## config.mk

```make
export PLATFORM = ihp-sg13g2
export DESIGN_NAME = hamming_fifo_buf
export DESIGN_NICKNAME = d
export VERILOG_FILES = /design/src/rtl/hamming_fifo_buf.sv
export SDC_FILE = /design/constraint.sdc
export NUM_CORES = 1
export LEC_CHECK = 0
export ABC_AREA = 1
export ABC_CLOCK_PERIOD_IN_PS = 6500
export BUFFER_PORTS_ARGS = -buffer_cell sg13g2_buf_2
export CAP_MARGIN = 20
export CORE_MARGIN = 20
export CORE_UTILIZATION = 45
export DETAILED_ROUTE_END_ITERATION = 12
export PLACE_DENSITY = 0.61
export SLEW_MARGIN = 20
export SYNTH_ARGS = -nofsm -noshare
export SYNTH_HDL_FRONTEND = slang
export SYNTH_SLANG_ARGS = --single-unit
export TNS_END_PERCENT = 20
```

## constraint.sdc

```tcl
create_clock -name clk -period 6.5 [get_ports clk]
set_clock_uncertainty 0.05 [all_clocks]
set_input_delay 0.325 -clock clk [delete_from_list [all_inputs] [get_ports clk]]
set_output_delay 0.325 -clock clk [all_outputs]
set_load 0.005 [all_outputs]
```

## src/rtl/hamming_fifo_buf.sv

```systemverilog
// hamming_fifo_buf: DEPTH-entry FIFO that stores each 8-bit word as a
// Hamming(12,8) codeword and checks/corrects it on the way out.
// Optional build macro: HAMMING_FIFO_SECDED_EN adds a 13th overall-parity
// bit, which gives SECDED behaviour (double errors flagged, not miscorrected).
// Codeword layout: positions 1..12 live at bits 0..11, parity at 1,2,4,8,
// data d0..d7 at 3,5,6,7,9,10,11,12. Bit 12 (SECDED only) is overall parity.
module hamming_fifo_buf #(
    parameter int DEPTH = 8,
    parameter int CNT_W = 8
) (
    input  logic                     clk,
    input  logic                     rst,
    input  logic                     wr_en,
    input  logic [7:0]               wr_data,
    input  logic [12:0]              inj_mask,
    output logic                     full,
    input  logic                     rd_en,
    output logic [7:0]               rd_data,
    output logic                     rd_valid,
    output logic                     empty,
    output logic [$clog2(DEPTH):0]   count,
    output logic                     err_corr,
    output logic                     err_uncorr,
    output logic [3:0]               err_syn,
    output logic [CNT_W-1:0]         corr_cnt,
    output logic                     ovf,
    output logic                     udf,
    input  logic                     clr_cnt
);

    localparam int AW = $clog2(DEPTH);
`ifdef HAMMING_FIFO_SECDED_EN
    localparam int W = 13;
`else
    localparam int W = 12;
`endif
    localparam logic [AW:0]      CNT_FULL = (AW+1)'(DEPTH);
    localparam logic [AW:0]      CNT_ONE  = (AW+1)'(1);
    localparam logic [AW-1:0]    PTR_ONE  = AW'(1);
    localparam logic [CNT_W-1:0] CORR_MAX = {CNT_W{1'b1}};

    // Build the 12-bit Hamming codeword (even parity per check bit).
    function automatic logic [11:0] hamming_enc(input logic [7:0] d);
        logic [11:0] c;
        c     = '0;
        c[2]  = d[0];
        c[4]  = d[1];
        c[5]  = d[2];
        c[6]  = d[3];
        c[8]  = d[4];
        c[9]  = d[5];
        c[10] = d[6];
        c[11] = d[7];
        c[0]  = c[2] ^ c[4] ^ c[6] ^ c[8] ^ c[10];   // positions 3,5,7,9,11
        c[1]  = c[2] ^ c[5] ^ c[6] ^ c[9] ^ c[10];   // positions 3,6,7,10,11
        c[3]  = c[4] ^ c[5] ^ c[6] ^ c[11];          // positions 5,6,7,12
        c[7]  = c[8] ^ c[9] ^ c[10] ^ c[11];         // positions 9,10,11,12
        return c;
    endfunction

    // ------------------------------------------------------------------
    // State
    // ------------------------------------------------------------------
    logic [W-1:0]     mem_q [DEPTH];
    logic [AW-1:0]    wr_ptr_q, wr_ptr_d;
    logic [AW-1:0]    rd_ptr_q, rd_ptr_d;
    logic [AW:0]      count_q, count_d;
    logic [7:0]       rd_data_q, rd_data_d;
    logic             rd_valid_q, rd_valid_d;
    logic             err_corr_q, err_corr_d;
    logic             err_uncorr_q, err_uncorr_d;
    logic [3:0]       err_syn_q, err_syn_d;
    logic [CNT_W-1:0] corr_cnt_q, corr_cnt_d;
    logic             ovf_q, ovf_d;
    logic             udf_q, udf_d;

    logic             wr_acc, rd_acc;
    logic [11:0]      wr_cw;
    logic [W-1:0]     wr_word;

    // Decode-path signals
    logic [W-1:0]     rd_raw;
    logic [11:0]      rd_fixed;
    logic [3:0]       dec_syn;
    logic             dec_flip;
    logic             dec_corr;
    logic             dec_uncorr;
    logic [7:0]       dec_data;

    // Flags come straight from the registered occupancy count.
    assign full  = (count_q == CNT_FULL);
    assign empty = (count_q == '0);

    assign wr_acc = wr_en & ~full;
    assign rd_acc = rd_en & ~empty;

    // ------------------------------------------------------------------
    // Write-side encode plus error injection
    // ------------------------------------------------------------------
    assign wr_cw = hamming_enc(wr_data);
`ifdef HAMMING_FIFO_SECDED_EN
    assign wr_word = {^wr_cw, wr_cw} ^ inj_mask;
`else
    // Overall-parity injection has no storage bit in the 12-bit build.
    logic unused_inj;
    assign unused_inj = inj_mask[12];
    assign wr_word    = wr_cw ^ inj_mask[11:0];
`endif

    // Storage array; contents are don't-care after reset so it has none.
    always_ff @(posedge clk) begin
        if (wr_acc) mem_q[wr_ptr_q] <= wr_word;
    end

    // ------------------------------------------------------------------
    // Read-side syndrome, classification and correction
    // ------------------------------------------------------------------
    assign rd_raw = mem_q[rd_ptr_q];

    // Compute syndrome, decide correct/flag, and extract the data bits.
    always_comb begin
        dec_syn    = '0;
        dec_flip   = 1'b0;
        dec_corr   = 1'b0;
        dec_uncorr = 1'b0;
        for (int p = 1; p <= 12; p++) begin
            if (rd_raw[p-1]) dec_syn = dec_syn ^ 4'(p);
        end
`ifdef HAMMING_FIFO_SECDED_EN
        if (^rd_raw) begin
            // Odd overall parity: one bit flipped somewhere.
            if (dec_syn == 4'd0) begin
                dec_corr = 1'b1;               // only the parity bit itself
            end else if (dec_syn <= 4'd12) begin
                dec_flip = 1'b1;
                dec_corr = 1'b1;
            end else begin
                dec_uncorr = 1'b1;             // points outside the word
            end
        end else if (dec_syn != 4'd0) begin
            dec_uncorr = 1'b1;                 // even parity, nonzero syndrome: double error
        end
`else
        if (dec_syn != 4'd0) begin
            if (dec_syn <= 4'd12) begin
                dec_flip = 1'b1;
                dec_corr = 1'b1;
            end else begin
                dec_uncorr = 1'b1;
            end
        end
`endif
        rd_fixed = rd_raw[11:0];
        if (dec_flip) rd_fixed[dec_syn - 4'd1] = ~rd_fixed[dec_syn - 4'd1];
        dec_data = {rd_fixed[11], rd_fixed[10], rd_fixed[9], rd_fixed[8],
                    rd_fixed[6],  rd_fixed[5],  rd_fixed[4], rd_fixed[2]};
    end

    // ------------------------------------------------------------------
    // Next-state logic
    // ------------------------------------------------------------------

    // Pointer and occupancy updates; simultaneous accept leaves count alone.
    always_comb begin
        wr_ptr_d = wr_ptr_q;
        rd_ptr_d = rd_ptr_q;
        count_d  = count_q;
        if (wr_acc) wr_ptr_d = wr_ptr_q + PTR_ONE;
        if (rd_acc) rd_ptr_d = rd_ptr_q + PTR_ONE;
        case ({wr_acc, rd_acc})
            2'b10:   count_d = count_q + CNT_ONE;
            2'b01:   count_d = count_q - CNT_ONE;
            default: count_d = count_q;
        endcase
    end

    // Read result registers: data/syndrome hold, error strobes pulse.
    always_comb begin
        rd_data_d    = rd_data_q;
        err_syn_d    = err_syn_q;
        rd_valid_d   = rd_acc;
        err_corr_d   = 1'b0;
        err_uncorr_d = 1'b0;
        if (rd_acc) begin
            rd_data_d    = dec_data;
            err_syn_d    = dec_syn;
            err_corr_d   = dec_corr;
            err_uncorr_d = dec_uncorr;
        end
    end

    // Statistics: clear wins over a same-cycle increment or flag set.
    always_comb begin
        corr_cnt_d = corr_cnt_q;
        ovf_d      = ovf_q | (wr_en & full);
        udf_d      = udf_q | (rd_en & empty);
        if (rd_acc && dec_corr && corr_cnt_q != CORR_MAX) corr_cnt_d = corr_cnt_q + 1'b1;
        if (clr_cnt) begin
            corr_cnt_d = '0;
            ovf_d      = 1'b0;
            udf_d      = 1'b0;
        end
    end

    // Register update with asynchronous active-low reset.
    always_ff @(posedge clk or negedge rst) begin
        if (!rst) begin
            wr_ptr_q     <= '0;
            rd_ptr_q     <= '0;
            count_q      <= '0;
            rd_data_q    <= '0;
            rd_valid_q   <= 1'b0;
            err_corr_q   <= 1'b0;
            err_uncorr_q <= 1'b0;
            err_syn_q    <= '0;
            corr_cnt_q   <= '0;
            ovf_q        <= 1'b0;
            udf_q        <= 1'b0;
        end else begin
            wr_ptr_q     <= wr_ptr_d;
            rd_ptr_q     <= rd_ptr_d;
            count_q      <= count_d;
            rd_data_q    <= rd_data_d;
            rd_valid_q   <= rd_valid_d;
            err_corr_q   <= err_corr_d;
            err_uncorr_q <= err_uncorr_d;
            err_syn_q    <= err_syn_d;
            corr_cnt_q   <= corr_cnt_d;
            ovf_q        <= ovf_d;
            udf_q        <= udf_d;
        end
    end

    assign count      = count_q;
    assign rd_data    = rd_data_q;
    assign rd_valid   = rd_valid_q;
    assign err_corr   = err_corr_q;
    assign err_uncorr = err_uncorr_q;
    assign err_syn    = err_syn_q;
    assign corr_cnt   = corr_cnt_q;
    assign ovf        = ovf_q;
    assign udf        = udf_q;

endmodule

```

# == Yosys cells after proc, flatten, opt, wreduce, memory -nomap -nowiden ==
# Memory sizes are Yosys's and may differ from the RTL's.
# Cells that the tools add are included.
# totals
inputBits,26
mem_count,1
wordCells,98
out_inout_bits,31
mem_bits_rw,96
register_bits,35
# mem_list
name,words,width,read_ports,rd_clocked_by_memory_dff,wr,line_no,source
mem_q,8,12,1,0,1,64,logic [W-1:0] mem_q [DEPTH];
# classes
n_lt_le_gt_ge,3
n_mux,31
add_sub_neg,6
n_bitwise,35
n_eq_ne,4
n_reduce_logical,7
# ops
op,count
4-bit 2-to-1 mux,5
8-bit 2-to-1 mux,2
1-bit bitwise XOR,14
1-bit 2-to-1 mux,13
12-bit bitwise mux,1
12-bit 2-to-1 mux,1
3-bit 2-to-1 mux,4
2-bit inverter,6
12-bit bitwise XOR,1
"8-bit by 1-bit adder with 8-bit output, second input constant",1
"8-bit != test, second input constant",1
4-bit case mux with 2 select lines,1
"4-bit by 1-bit subtractor with 4-bit output, second input constant",2
"3-bit by 1-bit adder with 3-bit output, second input constant",2
3-bit inverter,2
"4-bit by 5-bit less-than comparator with 1-bit output, second input constant",1
"4-bit by 1-bit adder with 4-bit output, second input constant",1
1-bit AND,4
1-bit binary-select mux with 4-bit select,1
1-bit demux with 4-bit select,1
"4-bit equality test, second input constant",1
"4-bit by 1-bit >= comparator with 1-bit output, second input constant",1
"4-bit less-or-equal comparator, second input constant",1
4-bit logical NOT,1
9 further kinds,18

# == Depth between registers and ports, before layout ==
# Gate-level depths: netlist of the first run.
# An unclocked memory read counts as a cell.
# depth
depth_word,28
depth_mapped,25
ltp_nobuf,22

# == Worst setup path after synthesis of the first run ==
# Ideal clock, no wire load.
# synth_path
kind,register to register
from,register rd_ptr_q[0]
to,register rd_data_q[7] (netlist: rd_data[7])
path_slack_ps,4407
arrival_ps,1924
stages_incl_launch_ff,21
path_buffers,4
period_less_slack_ps,2093
required_ps,6331
setup_ps,119
cell_sequence,dfrbpq_1 > buf_8 > buf_4 > o21ai_1 > a21oi_1 > nor3_1 > nor2_1 > xor2_1 > inv_1 > xnor2_1 > nand3_1 > buf_4 > nor2_1 > nor2_1 > nor2_1 > nand2_1 > nand3_1 > buf_2 > nand2_1 > nand2_1 > nand2_1
# synth_between
elab_chain_cells,25
# synth_rtl
element,line_no,source
"start, declared",66,"logic [AW-1:0] rd_ptr_q, rd_ptr_d;"
"start signal, assigned",221,rd_ptr_q <= rd_ptr_d;
memory 8 x 12 bit *,-,
1-bit 2-to-1 mux,127,if (rd_raw[p-1]) dec_syn = dec_syn ^ 4'(p);
2-bit 2-to-1 mux,127,
2-bit inverter (no line),-,
2-bit 2-to-1 mux,127,
3-bit 2-to-1 mux,127,
2-bit inverter (no line),-,
3-bit 2-to-1 mux (2 in a row),127,
(+7 left out),-,
4-bit 2-to-1 mux (2 in a row),127,
4-bit by 1-bit subtractor with 4-bit output,154,if (dec_flip) rd_fixed[dec_syn - 4'd1] = ~rd_fixed[dec_syn - 4'd1];
4-bit by 5-bit less-than comparator with 1-bit output (implied by the code) / 4-bit by 1-bit >= comparator with 1-bit output (equally long branches),154,
1-bit logical AND (implied by the code),154,
1-bit 2-to-1 mux (implied by the code),154,
1-bit demux with 4-bit select,154,
12-bit bitwise mux,154,
12-bit 2-to-1 mux *,154,
"end signal, assigned",223,rd_data_q <= rd_data_d;
"end, declared",68,"logic [7:0] rd_data_q, rd_data_d;"
# Every way passes the cells marked *; elsewhere a longest branch is shown, timed or not. The select of a mux whose other input is x is not followed.
# A chain may end at the register's enable or synchronous reset.

# == Final worst setup path of the first run ==
# layout_path
from,register rd_ptr_q[1]
to,register corr_cnt_q[2] (netlist: corr_cnt[2])
# layout_between
elab_chain_cells,24
# layout_rtl
element,line_no,source
memory 8 x 12 bit *,-,
1-bit 2-to-1 mux,127,
2-bit 2-to-1 mux,127,
2-bit inverter (no line),-,
2-bit 2-to-1 mux,127,
3-bit 2-to-1 mux,127,
2-bit inverter (no line),-,
3-bit 2-to-1 mux (2 in a row),127,
(+6 left out),-,
3-bit inverter (no line),-,
4-bit 2-to-1 mux,127,
4-bit 2-to-1 mux *,127,
4-bit less-or-equal comparator,145,if (dec_syn <= 4'd12) begin
1-bit 2-to-1 mux,145,
1-bit 2-to-1 mux *,144,if (dec_syn != 4'd0) begin
1-bit logical AND * (2 in a row),197,if (rd_acc && dec_corr && corr_cnt_q != CORR_MAX) corr_cnt_d = corr_cnt_q + 1'b1;
2-bit nonzero test (no line) *,-,
"end signal, assigned",228,corr_cnt_q <= corr_cnt_d;
"end, declared",73,"logic [CNT_W-1:0] corr_cnt_q, corr_cnt_d;"
# Every way passes the cells marked *; elsewhere a longest branch is shown, timed or not.

==> qor.json, run 1 <==
{
  "result_of_the_run": {"value": "finished, violations left"},
  "failed_checks": {"value": "fanout limit"},
  "die_area": {"value": 43300, "unit": "um^2"},
  "layout-drive-gt1-share": {"value": 12.28, "unit": "%"},
  "netlist.area_leader.share": {"value": 50.48, "unit": "%"},
  "clockRootBuffer": {"value": "sg13g2_buf_8"},
  "numPortBuffers": {"value": 55},
  "place_congestion": {"value": 0.4732},
  "via_count_of_the_first_global_routing_pass": {"value": 5647},
  "maxSlewViolCount": {"value": 0},
  "synth_top_cells_by_area": {"value": "sg13g2_dfrbpq_1 50%, sg13g2_nand2_1 10%, sg13g2_mux2_1 7.8%, sg13g2_o21ai_1 4.9%, sg13g2_xnor2_1 4.3%"},
  "timing.hold.worst.class": {"value": "in2reg"},
  "metal3RoutedLength": {"value": 10.77, "unit": "mm"},
  "drv_cap": {"value": 0},
  "clock-sinks": {"value": 131},
  "area.growth.synth_to_final": {"value": 21.02, "unit": "%"},
  "final_min_period_over_clock_period": {"value": 48.39, "unit": "%"},
  "worst_path_fanout_max": {"value": 8},
  "synth-warning-count": {"value": 1},
  "rows": {"value": 43},
  "drc": {"value": 0},
  "synth_top_cell_by_area": {"value": "sg13g2_dfrbpq_1"},
  "initial_antenna_violation_count": {"value": 0},
  "synth_most_common_cell": {"value": "sg13g2_nand2_1"},
  "hold_violation_count_in_the_final_report": {"value": 0},
  "hpwl": {"value": 17.79, "unit": "mm"},
  "finalNetCount": {"value": 1043},
  "timing.fmax": {"value": 0.3179, "unit": "GHz"},
  "cp.required": {"value": 6.70, "unit": "ns"},
  "buffers_inserted_during_post_cts_setup_optimization": {"value": 0},
  "cts.path.max_buffers": {"value": 3},
  "worstSetupEndpointType": {"value": "flip-flop"},
  "cts_made_buffers": {"value": 49},
  "pin_count": {"value": 57},
  "clk-insertion-delay-late": {"value": 0.37, "unit": "ns"},
  "drv_fanout": {"value": 1},
  "synth_top_cells_by_count": {"value": "179 x sg13g2_nand2_1, 131 x sg13g2_dfrbpq_1, 79 x sg13g2_inv_1, 68 x sg13g2_o21ai_1, 62 x sg13g2_nor2_1"},
  "fill_cells": {"value": 1554},
  "core_region_area": {"value": 27230, "unit": "um^2"},
  "vias_per_cell": {"value": 5.372},
  "tns": {"value": 0, "unit": "ns"},
  "post_detailed_route_count_of_antenna_violating_nets": {"value": 0},
  "cts_tree": {"value": "done"},
  "synth_cells": {"value": 804},
  "floorplan.die.width": {"value": 208.1, "unit": "um"},
  "detail_route.wirelength": {"value": 23.73, "unit": "mm"},
  "detailedRoute.firstPassIterationCount": {"value": 4},
  "syn_area_per_cell": {"value": 15.81, "unit": "um^2"},
  "detailedRoute.firstIterationViolations": {"value": 203},
  "slew_of_the_pin_with_the_lowest_slew_margin": {"value": 0.9427, "unit": "ns"},
  "grt_start_max_net_pins": {"value": 17},
  "yosysUniqueCellTypes": {"value": 31},
  "tapCellCount": {"value": 0},
  "num_vias": {"value": 5469},
  "h-tree-depth": {"value": 5},
  "cells_resized_by_post_cts_repair": {"value": 0},
  "wl_metal2": {"value": 12.42, "unit": "mm"},
  "diodes": {"value": 0},
  "setup_repair_after_global_routing_missed_its_margin": {"value": "false"},
  "post-route-min-period": {"value": 3.145, "unit": "ns"},
  "avgRoutedWirePerCell": {"value": 23.31, "unit": "um"},
  "floorplan.initialDensity": {"value": 46.69, "unit": "%"},
  "grt_util_all_layers": {"value": 7.550, "unit": "%"},
  "grt_first_pass_wirelength": {"value": 36.87, "unit": "mm"},
  "grt.overflow.total": {"value": 0},
  "most_used_flip_flop_cell_after_synthesis": {"value": "sg13g2_dfrbpq_1"},
  "setup_viol": {"value": 0},
  "register_clock_pin_slew_on_the_reported_worst_setup_and_hold_paths": {"value": 0.02, "unit": "ns"},
  "die_height": {"value": 208.1, "unit": "um"},
  "metal4_length": {"value": 532, "unit": "um"},
  "netlist_area": {"value": 12710, "unit": "um^2"},
  "postSynthRegisterBits": {"value": 131},
  "hold_bufs_at_cts": {"value": 0},
  "timing.max_slew.rel_slack": {"value": 62.40, "unit": "%"},
  "yosysSeqAreaShare": {"value": 50.48, "unit": "%"},
  "setup.worst_path.class": {"value": "reg2reg"},
  "start_kind": {"value": "flip-flop"},
  "arrival": {"value": 3.34, "unit": "ns"}
}
-- cell usage in the layout, fill, tap and decap left out, types with 31 or more instances in the layout --
cell type          n
sg13g2_a21oi_1    31
sg13g2_buf_1      47
sg13g2_buf_2      55
sg13g2_buf_8      33
sg13g2_dfrbpq_1  131
sg13g2_inv_1      82
sg13g2_mux2_1     55
sg13g2_nand2_1   179
sg13g2_nand3_1    44
sg13g2_nor2_1     62
sg13g2_o21ai_1    68
sg13g2_tiehi      96
sg13g2_xnor2_1    38
-- stage by stage --
step / hold WS (ns) / area [um^2] / instances / setup WS [ns] / utilization (%)
2_1_floorplan: 0.2193 / 13400 / 899 / 4.407 / -
3_3_place_gp: 0.2306 / 13870 / 966 / 3.401 / 50.92
3_5_place_dp: 0.2310 / 13870 / 966 / 3.352 / 50.92
4_1_cts: 0.04810 / 15390 / 1018 / 3.371 / 56.51
5_1_grt: 0.04137 / 15390 / 1018 / 3.027 / 56.51
6_report: 0.07607 / 15390 / 1018 / 3.355 / 56.51
-- routing by layer --
layer / up-vias / part of all wire, % / GRT usage, %
Metal3: 89 / 45 / 12.84
Metal2: 2349 / 52 / 17.77
Metal5: - / 0.025 / 0
Metal1: 3029 / - / -
Metal4: 2 / 2.2 / 0.1036
-- flip-flops by register name (all words and copies together), names as in the netlist --
signal,count
mem_q,96
err_corr,1
corr_cnt,8
rd_valid,1
rd_ptr_q,3
ovf,1
err_syn,4
count,4
err_uncorr,1
rd_data,8
udf,1
wr_ptr_q,3
-- cells by family (layout without fill, tap and decap cells) --
logic type | after synthesis | after routing | share of synthesized area [%]
AOI/OAI and AO/OA | 106 | 106 | 7.806
xor gates and xnor gates | 50 | 50 | 5.709
buffers and inverters | 119 | 238 | 6.808
DFF | 131 | 131 | 50.48
muxes | 55 | 55 | 7.849
other | 1 | 96 | 0.05709
and+or+nand+nor | 342 | 342 | 21.29
-- critical path: stages (launching register included) --
cell and delay, ns:
sg13g2_dfrbpq_1 0.28, sg13g2_buf_1 0.24, sg13g2_buf_1 0.24, sg13g2_buf_1 0.20, sg13g2_nand3_1 0.14, sg13g2_nand2_1 0.06, sg13g2_nor2b_1 0.04, sg13g2_nand2_1 0.05
sg13g2_nand2_2 0.10, sg13g2_xnor2_1 0.12, sg13g2_nand2_1 0.05, sg13g2_nand2_2 0.07, sg13g2_xnor2_1 0.26, sg13g2_nand3_1 0.31, sg13g2_nand2_2 0.10, sg13g2_inv_2 0.04
sg13g2_o21ai_1 0.23, sg13g2_nand2_2 0.13, sg13g2_buf_1 0.15, sg13g2_nor2_1 0.07, sg13g2_nor2_1 0.04, sg13g2_nor2_1 0.06
-- layout make-up --
class	instances	area, um^2	area share, %
inverters	84	488.1	3.172
tie cells	96	696.7	4.528
multi-input cells	553	5423	35.25
clock buffers	49	1504	9.776
repair buffers	102	840.1	5.460
clock inverters	3	16.33	0.1061
flip-flops and latches	131	6418	41.71
-- path summary, 6_finish.rpt --
check / cells after the start / endpoint / startpoint / slack (ns)
worst min register to register: 2 / ovf / ovf / 0.23
min in group asynchronous: 1 / err_syn[2] / rst / 0.12
max in group asynchronous: 2 / corr_cnt[7] / rst / 5.97
worst max-delay path: 21 / corr_cnt[2] / rd_ptr_q[1] / 3.35
worst max register to register: 21 / corr_cnt[2] / rd_ptr_q[1] / 3.35
worst min-delay path: 2 / corr_cnt[7] / clr_cnt / 0.08
Power of run 1 is not shown: default switching activity piles up to over one toggle a cycle in this logic, so the estimate is an artifact.
==> run 2, diff against run 1 <==
Settings changed: ABC_CLOCK_PERIOD_IN_PS 6500 to 3090.
Clock period 6.5 ns to 3.09 ns, I/O delays scaled along.
==> run 2 against run 1 <==
- the flow still finishes with violations (fanout limit)
- register-to-register slack got worse by 3.1 ns
- utilization up 0.35 points
- worst hold slack improved by 0.053 ns
- critical path depth did not move
- non-clock buffer count rose by 8
- via count increased by 0.68%
- wire length rose by 0.96%
- flip-flop and latch count unchanged
- final area up 0.63%
==> qor.json, run 2 (synthesized netlist as in run 1, its figures left out) <==
{
  "core_region_area": {"value": 27230, "unit": "um^2"},
  "grt.overflow.total": {"value": 0},
  "diodes": {"value": 0},
  "detail_route.wirelength": {"value": 23.96, "unit": "mm"},
  "largest_register_ff_count": {"value": 96},
  "initial_antenna_violation_count": {"value": 0},
  "grt_util_all_layers": {"value": 7.764, "unit": "%"},
  "path_cells": {"value": "buf_1 -> buf_1 -> nand3_1 -> nand2_1 -> nor2_1 -> nand2_1 -> nand2_1 -> nand2_1 -> nand2_1 -> nand2b_1 -> nand2_1 -> nand2_1 -> nand2_1 -> nand2_1 -> nand2_1 -> nand3_1 -> nand2_1 -> nand3_1 -> nand2_1 -> nand2_1 -> nand2_1"},
  "final_common_cell": {"value": "sg13g2_nand2_1"},
  "floorplan.die.width": {"value": 208.1, "unit": "um"},
  "cp.buffers_inverters": {"value": 2},
  "cts.path.max_buffers": {"value": 3},
  "place_congestion": {"value": 0.4758},
  "cp_num_cells": {"value": 21},
  "floorplan.initialDensity": {"value": 46.69, "unit": "%"},
  "drc": {"value": 0},
  "clock-sinks": {"value": 131},
  "worst_path_fanout_max": {"value": 8},
  "cpLargestDelayFamily": {"value": "simple AND/OR/NAND/NOR gates"},
  "die_area": {"value": 43300, "unit": "um^2"},
  "post_detailed_route_count_of_antenna_violating_nets": {"value": 0},
  "clockRootBuffer": {"value": "sg13g2_buf_8"},
  "detailedRoute.firstPassIterationCount": {"value": 4},
  "post-route-min-period": {"value": 2.788, "unit": "ns"},
  "largest_register": {"value": "mem_q"},
  "setup_repair_after_global_routing_missed_its_margin": {"value": "false"},
  "numPortBuffers": {"value": 55},
  "timing.hold.worst.class": {"value": "in2reg"},
  "detailedRoute.firstIterationViolations": {"value": 199},
  "cp.required": {"value": 3.29, "unit": "ns"},
  "cells_resized_by_post_cts_repair": {"value": 0},
  "setup.worst_path.class": {"value": "reg2reg"},
  "number_of_placed_cells_counting_well_taps": {"value": 970},
  "ff2ff_path_depth": {"value": 21},
  "tapCellCount": {"value": 0},
  "slew_of_the_pin_with_the_lowest_slew_margin": {"value": 0.7487, "unit": "ns"},
  "pin_count": {"value": 57},
  "clk-insertion-delay-late": {"value": 0.37, "unit": "ns"},
  "arrival": {"value": 2.99, "unit": "ns"},
  "tns": {"value": 0, "unit": "ns"},
  "result_of_the_run": {"value": "finished, violations left"},
  "grt_start_max_net_pins": {"value": 17},
  "cts_made_buffers": {"value": 49},
  "crit_top_cell": {"value": "sg13g2_nand2_1"},
  "num_vias": {"value": 5506},
  "min_path_cells": {"value": 4},
  "hold_violation_count_in_the_final_report": {"value": 0},
  "avgRoutedWirePerCell": {"value": 23.35, "unit": "um"},
  "via_count_of_the_first_global_routing_pass": {"value": 5788},
  "final_min_period_over_clock_period": {"value": 90.22, "unit": "%"},
  "mostFrequentLayoutCells": {"value": "179 x sg13g2_nand2_1, 131 x sg13g2_dfrbpq_1, 96 x sg13g2_tiehi"},
  "cts_tree": {"value": "done"},
  "rows": {"value": 43},
  "timing.fmax": {"value": 0.3587, "unit": "GHz"},
  "finalNetCount": {"value": 1051},
  "layout.cells.non_filler": {"value": 1026},
  "start_kind": {"value": "flip-flop"},
  "critical_path.max_stage_delay": {"value": 0.34, "unit": "ns"},
  "worstSetupEndpointType": {"value": "flip-flop"},
  "timing.max_slew.rel_slack": {"value": 70.14, "unit": "%"},
  "h-tree-depth": {"value": 5},
  "failed_checks": {"value": "fanout limit"},
  "maxSlewViolCount": {"value": 0},
  "vias_per_cell": {"value": 5.366},
  "drv_fanout": {"value": 1},
  "critical_path.slowest_cell": {"value": "sg13g2_dfrbpq_1"},
  "drv_cap": {"value": 0},
  "layout-drive-gt1-share": {"value": 12.28, "unit": "%"},
  "grt_first_pass_wirelength": {"value": 37.77, "unit": "mm"},
  "register_clock_pin_slew_on_the_reported_worst_setup_and_hold_paths": {"value": 0.03, "unit": "ns"},
  "area.growth.synth_to_final": {"value": 21.78, "unit": "%"},
  "setup_viol": {"value": 0},
  "hpwl": {"value": 17.96, "unit": "mm"},
  "die_height": {"value": 208.1, "unit": "um"}
}
run 2: cell count changes in the layout (fill, tap and decap cells not counted), sizes merged:
| cell | previous run | this run |
|---|---|---|
| buf | 151 | 155 |
| dlygate4sd3 | 0 | 4 |
run 2: through the flow:
step / instance area, um^2 / util [%] / hold WS, ns / worst slack [ns]
4_1_cts: 15480 / 56.86 / 0.09935 / 0.3152
5_1_grt: 15480 / 56.86 / 0.1284 / 0.006611
3_3_place_gp: 13900 / 51.04 / 0.2299 / 0.3631
6_report: 15480 / 56.86 / 0.1295 / 0.3022
3_5_place_dp: 13900 / 51.04 / 0.2323 / 0.3236
2_1_floorplan: 13400 / - / 0.2015 / 0.9969
run 2: layout make-up:
cell class / count / area [um^2]
multi-input cells: 553 / 5423
flip-flops and latches: 131 / 6418
inverters: 84 / 488.1
tie cells: 96 / 696.7
clock inverters: 3 / 16.33
clock buffers: 49 / 1504
repair buffers: 110 / 936.2
fillers: 1506 / 11750
run 2: path summary, 6_finish.rpt:
kind	from	endpoint	slack [ns]
worst min-delay path	inj_mask[4]	mem_q[0][4]	0.13
min in group asynchronous	rst	count[1]	0.30
worst max-delay path	rd_ptr_q[1]	rd_data[5]	0.30
max in group asynchronous	rst	count[3]	2.18
worst max register to register	rd_ptr_q[1]	rd_data[5]	0.30
worst min register to register	udf	udf	0.24
run 2: routing by layer:
layer   track usage, %  wire length, um  vias up
Metal4               0              436        0
Metal2           18.78            12700     2425
Metal5               0                0        -
Metal3           12.89            10820       48
Metal1               -                -     3033
run 2: tightest hold or removal path: cells and delay by family:
family	cells	cell delay, ns
AO/OA/AOI/OAI	1	0.04
buffers and inverters	1	0.06
AND/OR/NAND/NOR	1	0.07
XOR/XNOR	1	0.19
run 2: what timing repair did:
| item | CTS | global route |
|---|---|---|
| hold buffers | 4 | 0 |
| setup endpoints to repair | 0 | 0 |
| setup buffers | 0 | 0 |
| hold endpoints to repair | 7 | 0 |
Power of run 2 is left out for the same reason.
==> run 3, diff against run 2 <==
Settings changed: ABC_CLOCK_PERIOD_IN_PS 3090 to 3450, PLACE_DENSITY 0.61 to 0.62.
Clock period 3.09 ns to 3.45 ns, I/O delays scaled along.
==> run 3 against run 2 <==
- the run still ends with fanout limit unresolved
- non-clock buffer count shrank 1
- cell count is essentially flat
- die area is the same
- flip-flop and latch count is the same
- critical path depth is the same
- first-iteration DRC count grew 9.5%
- largest cell class unchanged
==> qor.json, run 3 (synthesized netlist as in run 1, its figures left out) <==
{
  "via_count_of_the_first_global_routing_pass": {"value": 5766},
  "floorplan.die.width": {"value": 208.1, "unit": "um"},
  "maxSlewViolCount": {"value": 0},
  "drv_cap": {"value": 0},
  "hold_violation_count_in_the_final_report": {"value": 0},
  "timing.hold.worst.class": {"value": "in2reg"},
  "setup_viol": {"value": 0},
  "grt.overflow.total": {"value": 0},
  "setup.worst_path.class": {"value": "reg2reg"},
  "setup.worst_path.start": {"value": "rd_ptr_q[0]"},
  "min_path_cells": {"value": 3},
  "core_region_area": {"value": 27230, "unit": "um^2"},
  "largest_register": {"value": "mem_q"},
  "cells_resized_by_post_cts_repair": {"value": 0},
  "initial_antenna_violation_count": {"value": 0},
  "pin_count": {"value": 57},
  "min_to": {"value": "wr_ptr_q[0]"},
  "post_detailed_route_count_of_antenna_violating_nets": {"value": 0},
  "cp.required": {"value": 3.64, "unit": "ns"},
  "grt_util_all_layers": {"value": 7.632, "unit": "%"},
  "final_common_cell": {"value": "sg13g2_nand2_1"},
  "grt_first_pass_wirelength": {"value": 37.33, "unit": "mm"},
  "numPortBuffers": {"value": 55},
  "diodes": {"value": 0},
  "fill_cells": {"value": 1518},
  "timing.fmax": {"value": 0.3511, "unit": "GHz"},
  "worst_path_fanout_max": {"value": 8},
  "tapCellCount": {"value": 0},
  "path_cells": {"value": "buf_2 -> nor2_2 -> buf_1 -> a21oi_1 -> nand2_1 -> nand2_1 -> nand2_1 -> inv_1 -> nand3_1 -> nand2_1 -> nand2b_1 -> nand3_1 -> nand3_1 -> nand2_2 -> inv_2 -> o21ai_1 -> nand2_2 -> buf_1 -> nor2b_2 -> nor2_1 -> nor2_1"},
  "h-tree-depth": {"value": 5},
  "critical_path.slowest_cell": {"value": "sg13g2_dfrbpq_1"},
  "failed_checks": {"value": "fanout limit"},
  "arrival": {"value": 3.04, "unit": "ns"},
  "crit-reg2reg-capture": {"value": "corr_cnt[1]"},
  "die_area": {"value": 43300, "unit": "um^2"},
  "cp.buffers_inverters": {"value": 5},
  "largest_register_ff_count": {"value": 96},
  "cts.path.max_buffers": {"value": 3},
  "result_of_the_run": {"value": "finished, violations left"},
  "avgRoutedWirePerCell": {"value": 23.35, "unit": "um"},
  "wl_metal2": {"value": 12.95, "unit": "mm"},
  "place_congestion": {"value": 0.4795},
  "slew_of_the_pin_with_the_lowest_slew_margin": {"value": 0.9614, "unit": "ns"},
  "cts_tree": {"value": "done"},
  "timing.max_slew.rel_slack": {"value": 61.66, "unit": "%"},
  "hold_start": {"value": "wr_en"},
  "top_layer": {"value": "Metal5"},
  "setup_repair_after_global_routing_missed_its_margin": {"value": "false"},
  "mostFrequentLayoutCells": {"value": "179 x sg13g2_nand2_1, 131 x sg13g2_dfrbpq_1, 96 x sg13g2_tiehi"},
  "r2r_start": {"value": "rd_ptr_q[0]"},
  "num_vias": {"value": 5537},
  "die_height": {"value": 208.1, "unit": "um"},
  "drc": {"value": 0},
  "clock-sinks": {"value": 131},
  "detailedRoute.firstPassIterationCount": {"value": 4},
  "final_min_period_over_clock_period": {"value": 82.56, "unit": "%"},
  "drv_fanout": {"value": 1},
  "start_kind": {"value": "flip-flop"},
  "cpLargestDelayFamily": {"value": "simple AND/OR/NAND/NOR gates"},
  "finalNetCount": {"value": 1050},
  "register_area": {"value": 6418, "unit": "um^2"},
  "crit_top_cell": {"value": "sg13g2_nand2_1"},
  "timing.reg2reg.setup_slack": {"value": 0.60, "unit": "ns"},
  "metal4_length": {"value": 320, "unit": "um"},
  "clockRootBuffer": {"value": "sg13g2_buf_8"},
  "layout-drive-gt1-share": {"value": 12.78, "unit": "%"},
  "tns": {"value": 0, "unit": "ns"},
  "area.growth.synth_to_final": {"value": 21.79, "unit": "%"},
  "dp_slack": {"value": 0.5939, "unit": "ns"},
  "clk-insertion-delay-late": {"value": 0.37, "unit": "ns"},
  "hpwl": {"value": 18.00, "unit": "mm"},
  "register_clock_pin_slew_on_the_reported_worst_setup_and_hold_paths": {"value": 0.02, "unit": "ns"},
  "grt_start_max_net_pins": {"value": 17},
  "ff2ff_path_depth": {"value": 21},
  "multiInputGateArea": {"value": 5423, "unit": "um^2"},
  "metal3RoutedLength": {"value": 10.66, "unit": "mm"},
  "cts_made_buffers": {"value": 49},
  "detailedRoute.firstIterationViolations": {"value": 218},
  "detail_route.wirelength": {"value": 23.94, "unit": "mm"},
  "worstSetupEndpointType": {"value": "flip-flop"},
  "rows": {"value": 43},
  "post-route-min-period": {"value": 2.848, "unit": "ns"},
  "vias_per_cell": {"value": 5.402},
  "floorplan.initialDensity": {"value": 46.69, "unit": "%"},
  "critical_path.max_stage_delay": {"value": 0.30, "unit": "ns"},
  "setup_slack": {"value": 0.6015, "unit": "ns"}
}
==> run 3: tightest hold or removal path, delay by kind of cell <==
family / cells / cell delay [ns]
xor gates and xnor gates: 1 / 0.08
buffers and inverters: 1 / 0.07
and+or+nand+nor: 1 / 0.10
==> run 3: timing repair <==
item / in CTS / in global routing
hold buffers: 4 / 0
hold endpoints to repair: 11 / 0
setup buffers: 0 / 0
endpoints found under the setup margin: 0 / 0
==> run 3: worst max path at each step <==
stage,endpoint,slack (ns),cells past startpoint
2_1_floorplan,rd_data[7],1.36,20
3_3_place_gp,corr_cnt[2],0.64,21
3_5_place_dp,corr_cnt[2],0.59,21
4_1_cts,corr_cnt[1],0.59,21
5_1_grt,corr_cnt[3],0.24,21
6_report,corr_cnt[1],0.60,21
==> run 3: layer usage <==
| layer | vias to the layer above | global-route usage, % |
|---|---|---|
| Metal3 | 68 | 12.68 |
| Metal5 | - | 0 |
| Metal4 | 2 | 0.04144 |
| Metal1 | 3043 | - |
| Metal2 | 2424 | 18.41 |
==> run 3: cell type report <==
cell class	instances	share of cell area [%]
Clock buffer	49	9.714
Clock inverter	3	0.1055
Inverter	84	3.152
Multi-Input combinational cell	553	35.02
Sequential cell	131	41.45
Tie cell	96	4.500
Timing Repair Buffer	109	6.058
==> run 3: per-stage QoR <==
stage,std cells,cell area [um^2],hold slack [ns],util [%]
global placement,969,13900,0.2210,51.04
floorplan,899,13400,0.2193,-
detailed placement,969,13900,0.2313,51.04
CTS,1025,15480,0.02279,56.87
global route,1025,15480,0.03500,56.87
finish,1025,15480,0.04514,56.87
Power of run 3 is left out for the same reason.
